[src/rtl/write_visited_arbiter.sv]
// Round-robin arbiter feeding a single-entry write register toward the
// visited-node writer, with a drain / settle / done flush sequence.
module write_visited_arbiter #(
    parameter int W_D     = 32,
    parameter int NUM_REQ = 4,
    parameter int W_CNT   = 16
) (
    input  logic                   CLK,
    input  logic                   RST,
    input  logic [NUM_REQ*W_D-1:0] req_addr,
    input  logic [NUM_REQ-1:0]     req_valid,
    output logic [NUM_REQ-1:0]     req_ready,
    output logic [W_D-1:0]         write_addr,
    output logic                   write_valid,
    input  logic                   write_ready,
    input  logic                   write_empty,
    input  logic                   flush_req,
    output logic                   flush_done,
    output logic                   busy,
    output logic [W_CNT-1:0]       write_count
);
    localparam int W_G = $clog2(NUM_REQ);

    typedef enum logic [1:0] {RUN, DRAIN, SETTLE, DONE} state_t;

    state_t           state_q, state_d;
    logic [W_D-1:0]   waddr_q, waddr_d;
    logic             wvalid_q, wvalid_d;
    logic [W_G-1:0]   last_grant_q, last_grant_d;
    logic [W_CNT-1:0] count_q, count_d;
    logic             settled_q, settled_d;
    logic             flush_done_q, flush_done_d;

    logic             load_ok;
    logic             out_fire;
    logic             found;
    logic             hi_found;
    logic             grant;
    logic [W_G-1:0]   win;
    logic [W_G-1:0]   hi_idx;
    logic [W_G-1:0]   lo_idx;
    logic [W_D-1:0]   win_addr;

    assign out_fire = wvalid_q && write_ready;
    assign load_ok  = !wvalid_q || write_ready;

    // Lowest valid index above last_grant wins, else lowest valid overall.
    always_comb begin
        hi_found = 1'b0;
        found    = 1'b0;
        hi_idx   = '0;
        lo_idx   = '0;
        for (int i = NUM_REQ - 1; i >= 0; i--) begin
            if (req_valid[i]) begin
                if (W_G'(i) > last_grant_q) begin
                    hi_found = 1'b1;
                    hi_idx   = W_G'(i);
                end
                found  = 1'b1;
                lo_idx = W_G'(i);
            end
        end
        win = hi_found ? hi_idx : lo_idx;
    end

    always_comb begin
        win_addr = '0;
        for (int i = 0; i < NUM_REQ; i++) begin
            if (W_G'(i) == win) begin
                win_addr = req_addr[i*W_D +: W_D];
            end
        end
    end

    assign grant = RST && (state_q == RUN) && load_ok && found;

    always_comb begin
        req_ready = '0;
        if (grant) begin
            req_ready[win] = 1'b1;
        end
    end

    always_comb begin
        state_d      = state_q;
        waddr_d      = waddr_q;
        wvalid_d     = wvalid_q;
        last_grant_d = last_grant_q;
        count_d      = count_q;
        settled_d    = settled_q;

        if (out_fire) begin
            wvalid_d = 1'b0;
            count_d  = count_q + W_CNT'(1);
        end
        if (grant) begin
            wvalid_d     = 1'b1;
            waddr_d      = win_addr;
            last_grant_d = win;
        end

        unique case (state_q)
            RUN: begin
                if (flush_req) begin
                    state_d = DRAIN;
                end
            end
            DRAIN: begin
                if (load_ok) begin
                    state_d   = SETTLE;
                    settled_d = 1'b0;
                end
            end
            SETTLE: begin
                // settled_q marks that the first settle cycle has elapsed
                settled_d = 1'b1;
                if (settled_q && write_empty) begin
                    state_d = DONE;
                end
            end
            DONE: begin
                state_d = RUN;
            end
            default: begin
                state_d = RUN;
            end
        endcase

        flush_done_d = (state_d == DONE);
    end

    always_ff @(posedge CLK or negedge RST) begin
        if (!RST) begin
            state_q      <= RUN;
            waddr_q      <= '0;
            wvalid_q     <= 1'b0;
            last_grant_q <= W_G'(NUM_REQ - 1);
            count_q      <= '0;
            settled_q    <= 1'b0;
            flush_done_q <= 1'b0;
        end else begin
            state_q      <= state_d;
            waddr_q      <= waddr_d;
            wvalid_q     <= wvalid_d;
            last_grant_q <= last_grant_d;
            count_q      <= count_d;
            settled_q    <= settled_d;
            flush_done_q <= flush_done_d;
        end
    end

    assign write_addr  = waddr_q;
    assign write_valid = wvalid_q;
    assign write_count = count_q;
    assign flush_done  = flush_done_q;
    assign busy        = (state_q != RUN) || wvalid_q;

endmodule

[config.mk]
export PLATFORM = asap7
export DESIGN_NAME = write_visited_arbiter
export DESIGN_NICKNAME = d
export VERILOG_FILES = /design/src/rtl/write_visited_arbiter.sv
export SDC_FILE = /design/constraint.sdc
export NUM_CORES = 1
export LEC_CHECK = 0
export BUFFER_PORTS_ARGS = -buffer_cell BUFx2_ASAP7_75t_R
export CELL_PAD_IN_SITES_DETAIL_PLACEMENT = 0
export CELL_PAD_IN_SITES_GLOBAL_PLACEMENT = 1
export CORE_MARGIN = 1.2
export CORE_UTILIZATION = 39
export CORNER = TC
export DETAILED_ROUTE_END_ITERATION = 8
export GPL_ROUTABILITY_DRIVEN = 1
export PLACE_DENSITY = 0.94
export SLEW_MARGIN = 10
export SYNTH_ARGS = -nofsm -noshare
export SYNTH_HDL_FRONTEND = slang
export SYNTH_SLANG_ARGS = --single-unit
[constraint.sdc]
# times in ps, capacitances in fF
create_clock -name CLK -period 869 [get_ports CLK]
set_input_delay 130.35 -clock CLK [delete_from_list [all_inputs] [get_ports CLK]]
set_output_delay 130.35 -clock CLK [all_outputs]
set_load 5 [all_outputs]
=== Word-level counts from Yosys, hierarchy flattened ===
Cells that the tools add are included.

* Equality and inequality tests: 8
* Add/sub/neg operators: 1
* Mux-type cells: 36
* Magnitude comparators: 5
* Reduce and logical (&&, ||, !) cells: 15

{| class="wikitable"
|+ Operators by type and width
! operator !! count
|-
| 2-to-1 mux 32 bit || 4
|-
| 2-to-1 mux 2 bit || 14
|-
| adder 16 x 1 -> 16 bit, second input constant || 1
|-
| 2-to-1 mux 1 bit || 14
|-
| one-hot mux 2 bit (4 select lines) || 1
|-
| == test 2 bit, second input constant || 3
|-
| logical AND 1 bit || 6
|-
| nonzero test 2 bit || 3
|-
| == test 2 bit, first input constant || 2
|-
| > comparator 2 bit, first input constant || 2
|-
| logical NOT 2 bit || 2
|-
| 2-to-1 mux 4 bit || 1
|-
| less-than comparator 2 x 3 -> 1 bit, second input constant || 1
|-
| demux 1 bit (select 2 bit) || 1
|-
| == test 1 x 2 -> 1 bit, first input constant || 1
|-
| == test 2 x 1 -> 1 bit, second input constant || 1
|-
| >= comparator 2 x 1 -> 1 bit, second input constant || 1
|-
| > comparator 1 x 2 -> 1 bit, first input constant || 1
|-
| logical OR 1 bit || 2
|-
| inequality test 2 bit, second input constant || 1
|-
| one-hot mux 1 bit (2 select lines) || 1
|-
| AND reduction 2 bit || 1
|-
| logical NOT 1 bit || 1
|}

* Output and inout bits: 55
* Input bits: 137
* Flip-flop bits (word level): 55

=== Longest topological paths before layout ===
Gate-level depths: netlist (run 1).

* Depth after elaboration: 13
* Depth in mapped cells: 7
* Depth with buffers taken out: 5

=== Least setup slack after synthesis (run 1) ===
No wires, ideal clock.

* Path type: in2out
* Start: input port req_valid[3]
* End: output port req_ready[0]
* Slack: 402.3 ps
* Arrival: 336.4 ps
* Path buffers: 2
* Cell stages on the path: 6
* Data required time: 738.6 ps
* Cells stage by stage: BUFx2 -> AND2x2 -> OR3x1 -> NAND3x1 -> BUFx2 -> AND2x2

* Longest elaborated chain between the ends: 11
* Elaborated cells between the ends (all ways): 26
* Classes of those cells: order compare (2); mux (22); reduce/logical (2)

{| class="wikitable"
|+ RTL lines
! what !! line !! text
|-
| from (decl) || 11 || <nowiki>input logic [NUM_REQ-1:0] req_valid,</nowiki>
|-
| 2-to-1 mux 2 bit / 2-to-1 mux 1 bit (equally long branches) || 54 || <nowiki>if (req_valid[i]) begin</nowiki>
|-
| 2-to-1 mux 2 bit / 2-to-1 mux 1 bit (equally long branches) || 55 || <nowiki>if (W_G'(i) > last_grant_q) begin</nowiki>
|-
| 2-to-1 mux 2 bit / 2-to-1 mux 1 bit (equally long branches) || 54 ||
|-
| 2-to-1 mux 2 bit / 2-to-1 mux 1 bit (equally long branches) || 55 ||
|-
| 2-to-1 mux 2 bit / 2-to-1 mux 1 bit (equally long branches) || 54 ||
|-
| 2-to-1 mux 2 bit || 63 || <nowiki>win = hi_found ? hi_idx : lo_idx;</nowiki>
|-
| less-than comparator 2 x 3 -> 1 bit (implied by the code) / >= comparator 2 x 1 -> 1 bit (equally long branches) || 80 || <nowiki>req_ready[win] = 1'b1;</nowiki>
|-
| logical AND 1 bit (implied by the code) || 80 ||
|-
| 2-to-1 mux 1 bit (implied by the code) || 80 ||
|-
| demux 1 bit (select 2 bit) || 80 ||
|-
| 2-to-1 mux 4 bit * || 79 || <nowiki>if (grant) begin</nowiki>
|-
| to (decl) || 12 || <nowiki>output logic [NUM_REQ-1:0] req_ready,</nowiki>
|}

Every way passes the cells marked *; elsewhere a longest branch is shown, timed or not.

=== Final worst setup path (run 1) ===
* Start: register last_grant_q[0]
* End: output port req_ready[1]

* Longest elaborated chain between the ends: 13
* Elaborated cells between the ends (all ways): 22
* Classes of those cells: order compare (5); mux (16); reduce/logical (1)

{| class="wikitable"
|+ RTL lines
! what !! line !! text
|-
| from (decl) || 29 || <nowiki>logic [W_G-1:0] last_grant_q, last_grant_d;</nowiki>
|-
| from (signal assigned) || 137 || <nowiki>last_grant_q <= W_G'(NUM_REQ - 1);</nowiki>
|-
| from (signal assigned) || 145 || <nowiki>last_grant_q <= last_grant_d;</nowiki>
|-
| > comparator 2 bit || 55 ||
|-
| 2-to-1 mux 2 bit / 2-to-1 mux 1 bit (equally long branches) || 55 ||
|-
| 2-to-1 mux 2 bit / 2-to-1 mux 1 bit (equally long branches) || 54 ||
|-
| 2-to-1 mux 2 bit / 2-to-1 mux 1 bit (equally long branches) || 55 ||
|-
| 2-to-1 mux 2 bit / 2-to-1 mux 1 bit (equally long branches) || 54 ||
|-
| 2-to-1 mux 2 bit / 2-to-1 mux 1 bit (equally long branches) || 55 ||
|-
| 2-to-1 mux 2 bit / 2-to-1 mux 1 bit (equally long branches) || 54 ||
|-
| 2-to-1 mux 2 bit * || 63 ||
|-
| less-than comparator 2 x 3 -> 1 bit (implied by the code) / >= comparator 2 x 1 -> 1 bit (equally long branches) || 80 ||
|-
| logical AND 1 bit (implied by the code) || 80 ||
|-
| 2-to-1 mux 1 bit (implied by the code) || 80 ||
|-
| demux 1 bit (select 2 bit) * || 80 ||
|-
| 2-to-1 mux 4 bit * || 79 ||
|}

Marked as above.

==> flow_summary_export.csv, run 1 <==
group,metric,value,unit
outcome,status,"finished, final reports clean",
pwr,swShare,46.5,%
pwr,switchingPower,0.000211,W
routing,wl_m2,489,um
synthesis,synth_comb_area_leader,"compound AO/OA/AOI/OAI gates",
global_routing,grt_pass1_vias,4455,
critical_path,crit_arrival,378,ps
clock_network,cts_setup_buffers,0,
global_routing,grt.overflow.total,0,
critical_path,critPathMostFrequentCell,"NOR2x1",
cells_and_area,fillCellCount,711,
cells_and_area,drive_gt1_share,41.2,%
clock_network,clock-sinks,55,
synthesis,synthAdderAreaFrac,0,%
critical_path,max_stage_delay,96,ps
hold_path,holdCritStartpoint,"write_addr[19]$_DFFE_PN0P_",
routing,drt_wl_total,1.36,mm
die,coreArea,132,um2
pwr,power_frac_comb,58.1,%
clock_network,cts_made_buffers,5,
die,rows,42,
global_routing,grtUsageTotal,8.11,%
die,die_w,14.1,um
critical_path,r2r_cells,5,
routing,ant_nets,0,
pwr,leakage,46.4,nW
pwr,ir_worst_vdd,1870,uV
clock_network,cts.htree.levels,2,
synthesis,yosysWarnings,1,
pwr,p_clk_share,8.5,%
placed_design,gp_congestion,0.561,
critical_path,cp_max_fo,19,
routing,top_layer,"M5",
synthesis,synth-compound-area-share,31.8,%
sta,hold_viol_final,0,
placed_design,hpwlAfterDp,1.10,mm
hold_path,hold_class,"reg2reg",
cells_and_area,insertedDiodeCount,0,
critical_path,regToRegStartpoint,"last_grant_q[1]$_DFFE_PN1P_",
clock_network,clk_pin_slew,32,ps
critical_path,slowest_stage,"DFFASRHQNx1",
critical_path,startpoint,"last_grant_q[0]$_DFFE_PN1P_",
synthesis,synth_simple_gate_area_share,8.07,%
sta,min_period,508,ps
sta,worst_pin_slew,274,ps
routing,dr.pass1.iters,4,
sta,final_max_slew_viol_count,0,
synthesis,netlist_area,53.1,um2
pwr,p_per_area,6350,nW/um2
placed_design,place.port_buffers,191,
sta,max_freq,1970,MHz
sta,slew_headroom,14.5,%
sta,finalCritPeriodShare,58.5,%
routing,avgViaCountPerCell,6.28,
cells_and_area,fin_util,54.2,%
hold_path,hold_path_depth,1,
clock_network,cts_tree,"done",
clock_network,clk_latency,61,ps
global_routing,grt_max_degree,68,
critical_path,crit_chain,"NOR2x1 -> AO21x1 -> AOI21x1 -> BUFx10 -> NOR2x1 -> BUFx2",
synthesis,yosysSeqAreaShare,39.2,%
critical_path,crit_required,739,ps
clock_network,clock-root-buffer,"BUFx4",
clock_network,holdBufCountCts,0,
synthesis,synth_area_per_cell,0.127,um2
clock_network,post_cts_resized,0,
critical_path,worstSetupEndpointType,"output pin",
critical_path,critical_path_class,"reg2out",
sta,finalClockSkew,5.20,ps
routing,drt_iter0_markers,123,
sta,finalSetupViolCount,0,
pwr,p_seq_share,33.5,%
sta,rsz0062_at_grt,"no",
cells_and_area,fin_nets,787,
pwr,p_int,0.000243,W
die,start_util,40.4,%
die,die_area,198,um2
routing,num_vias,4617,
clock_network,clockBufferDepth,2,
synthesis,postSynthCellCount,418,
global_routing,grt_first_pass_wirelength,2.08,mm
cells_and_area,area_growth,34.4,%
routing,avgRoutedWirePerCell,1.85,um
routing,drc,0,
synthesis,ys_types,27,
routing,wl_m3,590,um
critical_path,start_kind,"register",
routing,m4_length,157,um
synthesis,ys_seq_elements,55,
run,drv_cap,0,
die,ioPinCount,192,
synthesis,synth_xor_area_share,4.58,%
die,die_height,14.1,um
sta,setup_tns,0,ps
==> final cells by class <==
cell class | count | area (um2) | share of cell area, %
Multi-Input combinational cell | 182 | 23.6 | 33.1
Clock inverter | 3 | 0.292 | 0.408
Tap cell | 84 | 2.45 | 3.43
Sequential cell | 55 | 20.8 | 29.2
Tie cell | 55 | 2.41 | 3.37
Inverter | 156 | 6.82 | 9.56
Timing Repair Buffer | 195 | 14.4 | 20.2
Clock buffer | 5 | 0.510 | 0.715
==> worst max-delay path, delay by kind of cell, from the launching register on <==
family,cells,cell delay [ps]
flip-flops,1,96
buffers and inverters,2,85
AO/OA/AOI/OAI,2,85
AND/OR/NAND/NOR,2,46
==> registers in the layout, indices dropped and copies added, names as in the netlist <==
register and flops:
flush_done 1, last_grant_q 2, settled_q 1, state_q 2, write_addr 32, write_count 16
write_valid 1
==> routing by layer <==
layer | up-vias | global-route usage [%]
M7 | - | 0
M6 | 0 | 0
M5 | 0 | 4.17
M4 | 113 | 2.88
M3 | 326 | 15.1
M2 | 2405 | 17.9
M1 | 1773 | -
==> power groups by stage <==
stage / registers [W] / logic, W / clock network [W]
after global placement: 0.000153 / 0.000258 / 0
after global routing: 0.000154 / 0.000273 / 0.0000412
after detailed placement: 0.000154 / 0.000262 / 0
after CTS: 0.000152 / 0.000263 / 0.0000391
after floorplan: 0.000147 / 0.000206 / 0
final: 0.000152 / 0.000263 / 0.0000384
==> Yosys cell counts <==
cell type / n / area [um2]
OR5x1: 4 / 0.467
DFFASRHQNx1: 55 / 20.8
OA21x2: 4 / 0.408
NAND3x1: 2 / 0.321
BUFx3: 4 / 0.350
TIEHIx1: 1 / 0.0437
NOR2x1: 9 / 0.787
OA222x2: 33 / 5.77
OAI21x1: 3 / 0.350
AOI22x1: 35 / 5.10
AO222x2: 1 / 0.175
NAND2x1: 3 / 0.262
AND2x2: 8 / 0.700
AND3x1: 3 / 0.262
AND5x1: 1 / 0.117
INVx1: 156 / 6.82
OR4x1: 3 / 0.306
BUFx2: 20 / 1.46
AOI21x1: 33 / 3.85
XNOR2x1: 2 / 0.350
XNOR2x2: 13 / 2.08
AO221x1: 1 / 0.146
AO21x1: 11 / 0.962
OA211x2: 1 / 0.117
OR2x2: 5 / 0.437
AND4x1: 1 / 0.102
OR3x1: 6 / 0.525
==> cells by family (layout without fill, tap and decap cells) <==
| group | count (synthesis) | in the layout |
|---|---|---|
| compound gates | 122 | 122 |
| xor+xnor | 15 | 15 |
| buf+inv | 180 | 359 |
| other cells | 1 | 55 |
| flops | 55 | 55 |
| simple gates | 45 | 45 |
==> through the flow <==
stage / total power, W / hold slack (ps) / setup WS, ps / std cells / area, um2
6_report: 0.000453 / 55.4 / 361 / 735 / 71.4
5_1_grt: 0.000468 / 56.9 / 341 / 735 / 71.4
4_1_cts: 0.000454 / 55.7 / 352 / 735 / 71.4
3_5_place_dp: 0.000416 / 56.9 / 352 / 727 / 70.6
3_3_place_gp: 0.000411 / 56.5 / 352 / 726 / 70.4
2_1_floorplan: 0.000353 / 55.2 / 402 / 472 / 55.5
==> placed cells by master (no fill, tap or decap), types with 2 or more instances in the layout <==
cell type	synthesis	final
AND2x2	8	8
AND3x1	3	3
AO21x1	11	11
AOI21x1	33	33
AOI22x1	35	35
BUFx2	20	191
BUFx3	4	2
BUFx4	0	5
DFFASRHQNx1	55	55
INVx1	156	156
INVx5	0	2
NAND2x1	3	3
NAND3x1	2	2
NOR2x1	9	9
OA21x2	4	4
OA222x2	33	33
OAI21x1	3	3
OR2x2	5	5
OR3x1	6	6
OR4x1	3	3
OR5x1	4	4
TIEHIx1	1	55
XNOR2x1	2	2
XNOR2x2	13	13
==> final timing paths <==
path | end | slack, ps
setup / recovery | req_ready[1] | 361
hold / removal | write_addr[19]$_DFFE_PN0P_ | 55
setup reg to reg | write_addr[14]$_DFFE_PN0P_ | 478
hold reg to reg | write_addr[19]$_DFFE_PN0P_ | 55
max in group asynchronous | last_grant_q[1]$_DFFE_PN1P_ | 668
min in group asynchronous | write_count[15]$_DFFE_PN0P_ | 111
No activity file was read; power rests on OpenSTA's default activity.
==> inputs of run 2 (changes only) <==
--- a/config.mk
+++ b/config.mk
@@ -9,11 +9,11 @@
 export CELL_PAD_IN_SITES_DETAIL_PLACEMENT = 0
 export CELL_PAD_IN_SITES_GLOBAL_PLACEMENT = 1
 export CORE_MARGIN = 1.2
-export CORE_UTILIZATION = 39
+export CORE_UTILIZATION = 33
 export CORNER = TC
 export DETAILED_ROUTE_END_ITERATION = 8
 export GPL_ROUTABILITY_DRIVEN = 1
-export PLACE_DENSITY = 0.94
+export PLACE_DENSITY = 0.86
 export SLEW_MARGIN = 10
 export SYNTH_ARGS = -nofsm -noshare
 export SYNTH_HDL_FRONTEND = slang
==> constraint.sdc (replaced) <==
# times in ps, capacitances in fF
create_clock -name CLK -period 450 [get_ports CLK]
set_input_delay 67.5 -clock CLK [delete_from_list [all_inputs] [get_ports CLK]]
set_output_delay 67.5 -clock CLK [all_outputs]
set_load 5 [all_outputs]
==> run 2 against run 1 <==
  * First-iteration DRC count up 3.3%
  * Sequential share of layout area is 0.21 points lower
  * Total power up 94%
  * Worst hold slack worse by 34 ps
  * Via count rose by 2.4%
  * Non-clock buffer count up 2
  * Count of clock-buffer cells in the layout up 2
  * Critical path depth is the same
  * Core utilization shrank 8.4 points
  * Critical path type unchanged
  * Largest power group unchanged
  * Highest routed layer unchanged
==> flow_summary_export.csv, run 2 (synthesis gave the netlist of run 1 again) <==
group,metric,value,unit
routing,num_vias,4728,
placed_design,gp_congestion,0.580,
cells_and_area,fin_nets,789,
global_routing,grt_first_pass_wirelength,2.29,mm
sta,finalCritPeriodShare,89.0,%
global_routing,grt_use_m4,2.41,%
cells_and_area,drive_gt1_share,41.3,%
critical_path,cp_max_fo,10,
die,die_w,15.1,um
die,ioPinCount,192,
critical_path,crit_arrival,333,ps
clock_network,clockBufferDepth,2,
clock_network,holdBufCountCts,0,
global_routing,grt_pass1_vias,4607,
critical_path,reg2reg_slack,79,ps
placed_design,preCtsSetupSlack,93.3,ps
cells_and_area,layout_common_cells,"191 x BUFx2, 156 x INVx1, 55 x DFFASRHQNx1, 55 x TIEHIx1, 35 x AOI22x1",
global_routing,m2_usage,16.7,%
pwr,p_per_area,12300,nW/um2
die,coreArea,157,um2
sta,min_period,401,ps
sta,finalClockSkew,5.25,ps
hold_path,hold_class,"in2reg",
clock_network,cts_tree,"done",
routing,drc,0,
sta,rsz0062_at_grt,"no",
die,die_area,228,um2
run,drv_cap,0,
die,die_height,15.1,um
global_routing,grt_max_degree,56,
outcome,status,"finished, final reports clean",
clock_network,clk_pin_slew,31,ps
clock_network,cts_setup_buffers,0,
pwr,ir_worst_vdd,2950,uV
sta,slew_headroom,26.6,%
global_routing,grt.overflow.total,0,
routing,ant_nets,0,
routing,dr.pass1.iters,3,
sta,final_max_slew_viol_count,0,
routing,avgRoutedWirePerCell,2.00,um
sta,max_freq,2500,MHz
routing,m4_length,152,um
global_routing,grtUsageTotal,7.80,%
sta,setup_tns,0,ps
clock_network,clock-root-buffer,"BUFx4",
global_routing,m3_usage,14.8,%
global_routing,top_usage_layer,"M2",
clock_network,clock-sinks,55,
cells_and_area,fillCellCount,874,
die,start_util,33.9,%
sta,hold_viol_final,0,
routing,drt_iter0_markers,127,
pwr,leakage,46.7,nW
cells_and_area,final_common_cell,"BUFx2",
clock_network,post_cts_resized,0,
cells_and_area,largest_reg_flops,32,
sta,worst_pin_slew,235,ps
sta,finalSetupViolCount,0,
routing,avgViaCountPerCell,6.35,
cells_and_area,insertedDiodeCount,0,
cells_and_area,area_growth,35.3,%
clock_network,cts_made_buffers,5,
routing,wl_m2,525,um
clock_network,clk_latency,61,ps
placed_design,place.port_buffers,191,
routing,drt_wl_total,1.49,mm
critical_path,critical_path_class,"reg2out",
clock_network,cts.htree.levels,2,
critical_path,start_kind,"register",
placed_design,hpwlAfterDp,1.16,mm
die,rows,46,
critical_path,crit_required,383,ps
sta,timing.final.ws_setup,49.4,ps
routing,wl_m3,664,um
critical_path,worstSetupEndpointType,"output pin",
run 2: metrics by stage:
step / std cells / area [um2] / total power [W] / util, % / hold slack [ps]
after floorplan: 472 / 55.5 / 0.000681 / - / 40.8
after global placement: 737 / 70.9 / 0.000795 / 45.2 / 56.9
after detailed placement: 737 / 70.9 / 0.000802 / 45.2 / 57.3
after CTS: 745 / 71.9 / 0.000885 / 45.8 / 21.0
after global routing: 745 / 71.9 / 0.000913 / 45.8 / 19.1
final: 745 / 71.9 / 0.000882 / 45.8 / 21.6
run 2: metal layers:
| layer | vias to the layer above | share of wire [%] |
|---|---|---|
| M3 | 371 | 45 |
| M1 | 1778 | - |
| M6 | 0 | 0 |
| M4 | 118 | 10 |
| M7 | - | 0 |
| M5 | 0 | 9.9 |
| M2 | 2461 | 35 |
run 2: worst paths after layout:
check	startpoint	endpoint	depth (start not counted)
max	last_grant_q[0]$_DFFE_PN1P_	req_ready[2]	6
min	write_empty	flush_done$_DFF_PN0_	2
max reg2reg	last_grant_q[1]$_DFFE_PN1P_	write_addr[14]$_DFFE_PN0P_	5
min reg2reg	write_addr[31]$_DFFE_PN0P_	write_addr[31]$_DFFE_PN0P_	1
max in group asynchronous	RST	last_grant_q[0]$_DFFE_PN1P_	2
min in group asynchronous	RST	flush_done$_DFF_PN0_	2
run 2: layout make-up:
class | count | area [um2] | area share (%)
Clock buffer | 7 | 0.889 | 1.24
Timing Repair Buffer | 197 | 14.6 | 20.3
Clock inverter | 1 | 0.0729 | 0.101
Tie cell | 55 | 2.41 | 3.35
Multi-Input combinational cell | 182 | 23.6 | 32.8
Tap cell | 92 | 2.68 | 3.73
Inverter | 156 | 6.82 | 9.49
Sequential cell | 55 | 20.8 | 29.0
run 2: where the power goes:
group / total, W / switching (W) / internal, W
Sequential: 0.000294 / 0.0000600 / 0.000234
Combinational: 0.000502 / 0.000297 / 0.000205
Clock: 0.0000852 / 0.0000473 / 0.0000380
Total: 0.000882 / 0.000405 / 0.000477
run 2: worst max-delay path, stage by stage (launching register included):
cell and delay (ps):
DFFASRHQNx1 97, AND2x2 42, OR3x1 39, AND2x2 26
NAND3x1 24, NOR2x1 14, BUFx2 29
==> inputs of run 3 (changes only) <==
--- a/config.mk
+++ b/config.mk
@@ -5,15 +5,16 @@
 export SDC_FILE = /design/constraint.sdc
 export NUM_CORES = 1
 export LEC_CHECK = 0
+export ABC_AREA = 1
 export BUFFER_PORTS_ARGS = -buffer_cell BUFx2_ASAP7_75t_R
 export CELL_PAD_IN_SITES_DETAIL_PLACEMENT = 0
 export CELL_PAD_IN_SITES_GLOBAL_PLACEMENT = 1
 export CORE_MARGIN = 1.2
-export CORE_UTILIZATION = 33
+export CORE_UTILIZATION = 34
 export CORNER = TC
 export DETAILED_ROUTE_END_ITERATION = 8
 export GPL_ROUTABILITY_DRIVEN = 1
-export PLACE_DENSITY = 0.86
+export PLACE_DENSITY = 0.87
 export SLEW_MARGIN = 10
 export SYNTH_ARGS = -nofsm -noshare
 export SYNTH_HDL_FRONTEND = slang
==> run 3 against run 2 <==
  * Via count increased by 4.5%
  * Worst hold slack worse by 0.93 ps
  * First-iteration DRC count is 29% lower
  * Maximum frequency shrank 2.6%
  * Non-clock buffer count rose by 7
  * Count of clock-buffer cells in the layout is 1 lower
  * Cell count grew 13%
  * Flip-flop and latch count stayed put
  * Highest routed layer unchanged
==> flow_summary_export.csv, run 3 <==
group,metric,value,unit
outcome,status,"finished, final reports clean",
critical_path,worstSetupEndpointType,"output pin",
synthesis,ys.flop_type,"DFFASRHQNx1",
sta,setup_tns,0,ps
critical_path,crit_chain,"AND3x1 -> NOR2x1 -> AOI21x1 -> INVx2 -> NAND2x2 -> NOR2x1 -> BUFx2",
critical_path,crit_buf_inv,2,
die,coreArea,171,um2
clock_network,clockBufferDepth,2,
critical_path,max_stage_delay,77,ps
die,ioPinCount,192,
die,die_height,15.7,um
critical_path,critical_path_depth,7,
global_routing,grtUsageTotal,7.61,%
critical_path,crit_required,383,ps
clock_network,cts.htree.levels,2,
routing,drt_wl_total,1.54,mm
synthesis,ys_async_sr_fraction,100,%
cells_and_area,final_common_cell,"BUFx2",
clock_network,clk_latency,61,ps
cells_and_area,fin_nets,884,
routing,drt_iter0_markers,90,
synthesis,synthTopCellsByArea,"DFFASRHQNx1 35%, NOR2x1 17%, AND3x1 15%",
sta,finalClockSkew,3.53,ps
cells_and_area,fillCellCount,984,
pwr,leakage,54.5,nW
cells_and_area,area_growth,31.0,%
routing,avgViaCountPerCell,5.86,
sta,max_freq,2430,MHz
cells_and_area,insertedDiodeCount,0,
run,drv_cap,0,
cells_and_area,seq_area,20.8,um2
synthesis,yosysMostFrequentCell,"NOR2x1",
routing,ant_nets,0,
placed_design,hpwlAfterDp,1.22,mm
cells_and_area,fin_area,78.5,um2
synthesis,yosys.area.top_type,"DFFASRHQNx1",
placed_design,placed_area,77.6,um2
cells_and_area,drive_gt1_share,31.6,%
clock_network,clock-sinks,55,
synthesis,netlist.area_leader.share,34.8,%
synthesis,yosysWarnings,1,
critical_path,critPathMostFrequentCell,"NOR2x1",
placed_design,gp_congestion,0.556,
global_routing,grt_pass1_vias,4830,
critical_path,cp_top_family,"simple AND/OR/NAND/NOR gates",
placed_design,place.port_buffers,191,
critical_path,slowest_stage,"DFFASRHQNx1",
die,die_w,15.7,um
routing,avgRoutedWirePerCell,1.82,um
synthesis,ys_seq_elements,55,
routing,dr.pass1.iters,3,
critical_path,crit_arrival,344,ps
synthesis,synth.cells.most_frequent,"116 x NOR2x1, 104 x AND3x1, 91 x INVx1",
global_routing,m2_usage,16.5,%
clock_network,clk_pin_slew,31,ps
sta,rsz0062_at_grt,"no",
routing,drc,0,
sta,finalCritPeriodShare,91.4,%
die,die_area,246,um2
global_routing,top_usage_layer,"M2",
synthesis,postSynthCellCount,512,
pwr,ir_worst_vdd,2840,uV
clock_network,cts_made_buffers,5,
global_routing,m3_usage,13.1,%
hold_path,hold_path_depth,2,
critical_path,critical_path_class,"reg2out",
clock_network,cts_setup_buffers,0,
clock_network,post_cts_resized,0,
cells_and_area,multiInputGateArea,32.4,um2
synthesis,synth_area_per_cell,0.117,um2
synthesis,ys_types,22,
synthesis,yosysSeqAreaShare,34.8,%
hold_path,hold_class,"in2reg",
pwr,total_power,0.00100,W
routing,num_vias,4942,
sta,hold_viol_final,0,
sta,worst_pin_slew,180,ps
cells_and_area,largest_reg_flops,32,
global_routing,grt_first_pass_wirelength,2.38,mm
sta,slew_headroom,43.8,%
synthesis,netlist_area,59.9,um2
sta,finalSetupViolCount,0,
global_routing,grt_use_m4,4.30,%
sta,final_max_slew_viol_count,0,
critical_path,start_kind,"register",
cells_and_area,fin_util,45.8,%
clock_network,clock-root-buffer,"BUFx4",
global_routing,grt.overflow.total,0,
die,rows,48,
die,start_util,35.0,%
clock_network,cts_tree,"done",
clock_network,holdBufCountCts,0,
cells_and_area,layout_common_cells,"191 x BUFx2, 116 x NOR2x1, 104 x AND3x1",
sta,min_period,411,ps
critical_path,cp_max_fo,16,
critical_path,r2r_cells,9,
global_routing,grt_max_degree,56,
pwr,p_per_area,12700,nW/um2
run 3: final cells by class:
cell class                 count  area share (%)
tie                           55            3.06
sequential                    55            26.6
clock buffer                   6           0.873
tap                           96            3.57
multi-input combinational    333            41.2
timing repair buffer         204            19.3
inverter                      93            5.22
clock inverter                 2           0.241
run 3: where the power goes:
part           switching, W  internal (W)  total (W)  leakage [nW]
logic              0.000430      0.000234   0.000664          43.6
registers         0.0000285      0.000229   0.000257          9.86
clock network     0.0000494     0.0000303  0.0000797          1.07
total              0.000508      0.000493    0.00100          54.5
run 3: worst reg2reg max path, stage by stage (launching register included):
cell	delay, ps
DFFASRHQNx1	77
AND3x1	44
NOR2x1	17
AOI21x1	21
BUFx6f	40
NAND2x2	23
BUFx3	55
OAI21x1	32
NOR2x1	16
AOI21x1	12
run 3: path summary, 6_finish.rpt:
path                                                  start                          end  slack (ps)
min in group asynchronous                               RST   write_count[0]$_DFFE_PN0P_          44
worst max register to register  last_grant_q[1]$_DFFE_PN1P_   write_addr[17]$_DFFE_PN0P_          95
worst max-delay path            last_grant_q[1]$_DFFE_PN1P_                 req_ready[2]          39
worst min register to register        settled_q$_DFFE_PN0P_         flush_done$_DFF_PN0_          66
worst min-delay path                            write_empty         flush_done$_DFF_PN0_          21
max in group asynchronous                               RST  last_grant_q[1]$_DFFE_PN1P_         316
run 3: stage by stage:
step | hold slack, ps | setup slack [ps] | std cells
after floorplan | 40.8 | 114 | 566
after global placement | 67.1 | 91.4 | 836
after detailed placement | 68.2 | 87.2 | 836
after CTS | 18.1 | 35.3 | 844
after global routing | 16.8 | 20.9 | 844
final | 20.6 | 38.6 | 844
run 3: cells by family (layout without fill, tap and decap cells):
| logic type | Yosys count | after routing | synth area share [%] |
|---|---|---|---|
| other cells | 1 | 55 | 0.0730 |
| xor+xnor | 12 | 12 | 3.21 |
| flops | 55 | 55 | 34.8 |
| buf+inv | 123 | 305 | 11.1 |
| compound gates | 78 | 78 | 14.8 |
| simple gates | 243 | 243 | 36.0 |
run 3: metal layers:
metal / vias to the layer above / wire, um
M7: - / 0
M6: 0 / 0
M5: 0 / 134
M4: 113 / 214
M3: 334 / 629
M2: 2481 / 557
M1: 2014 / -
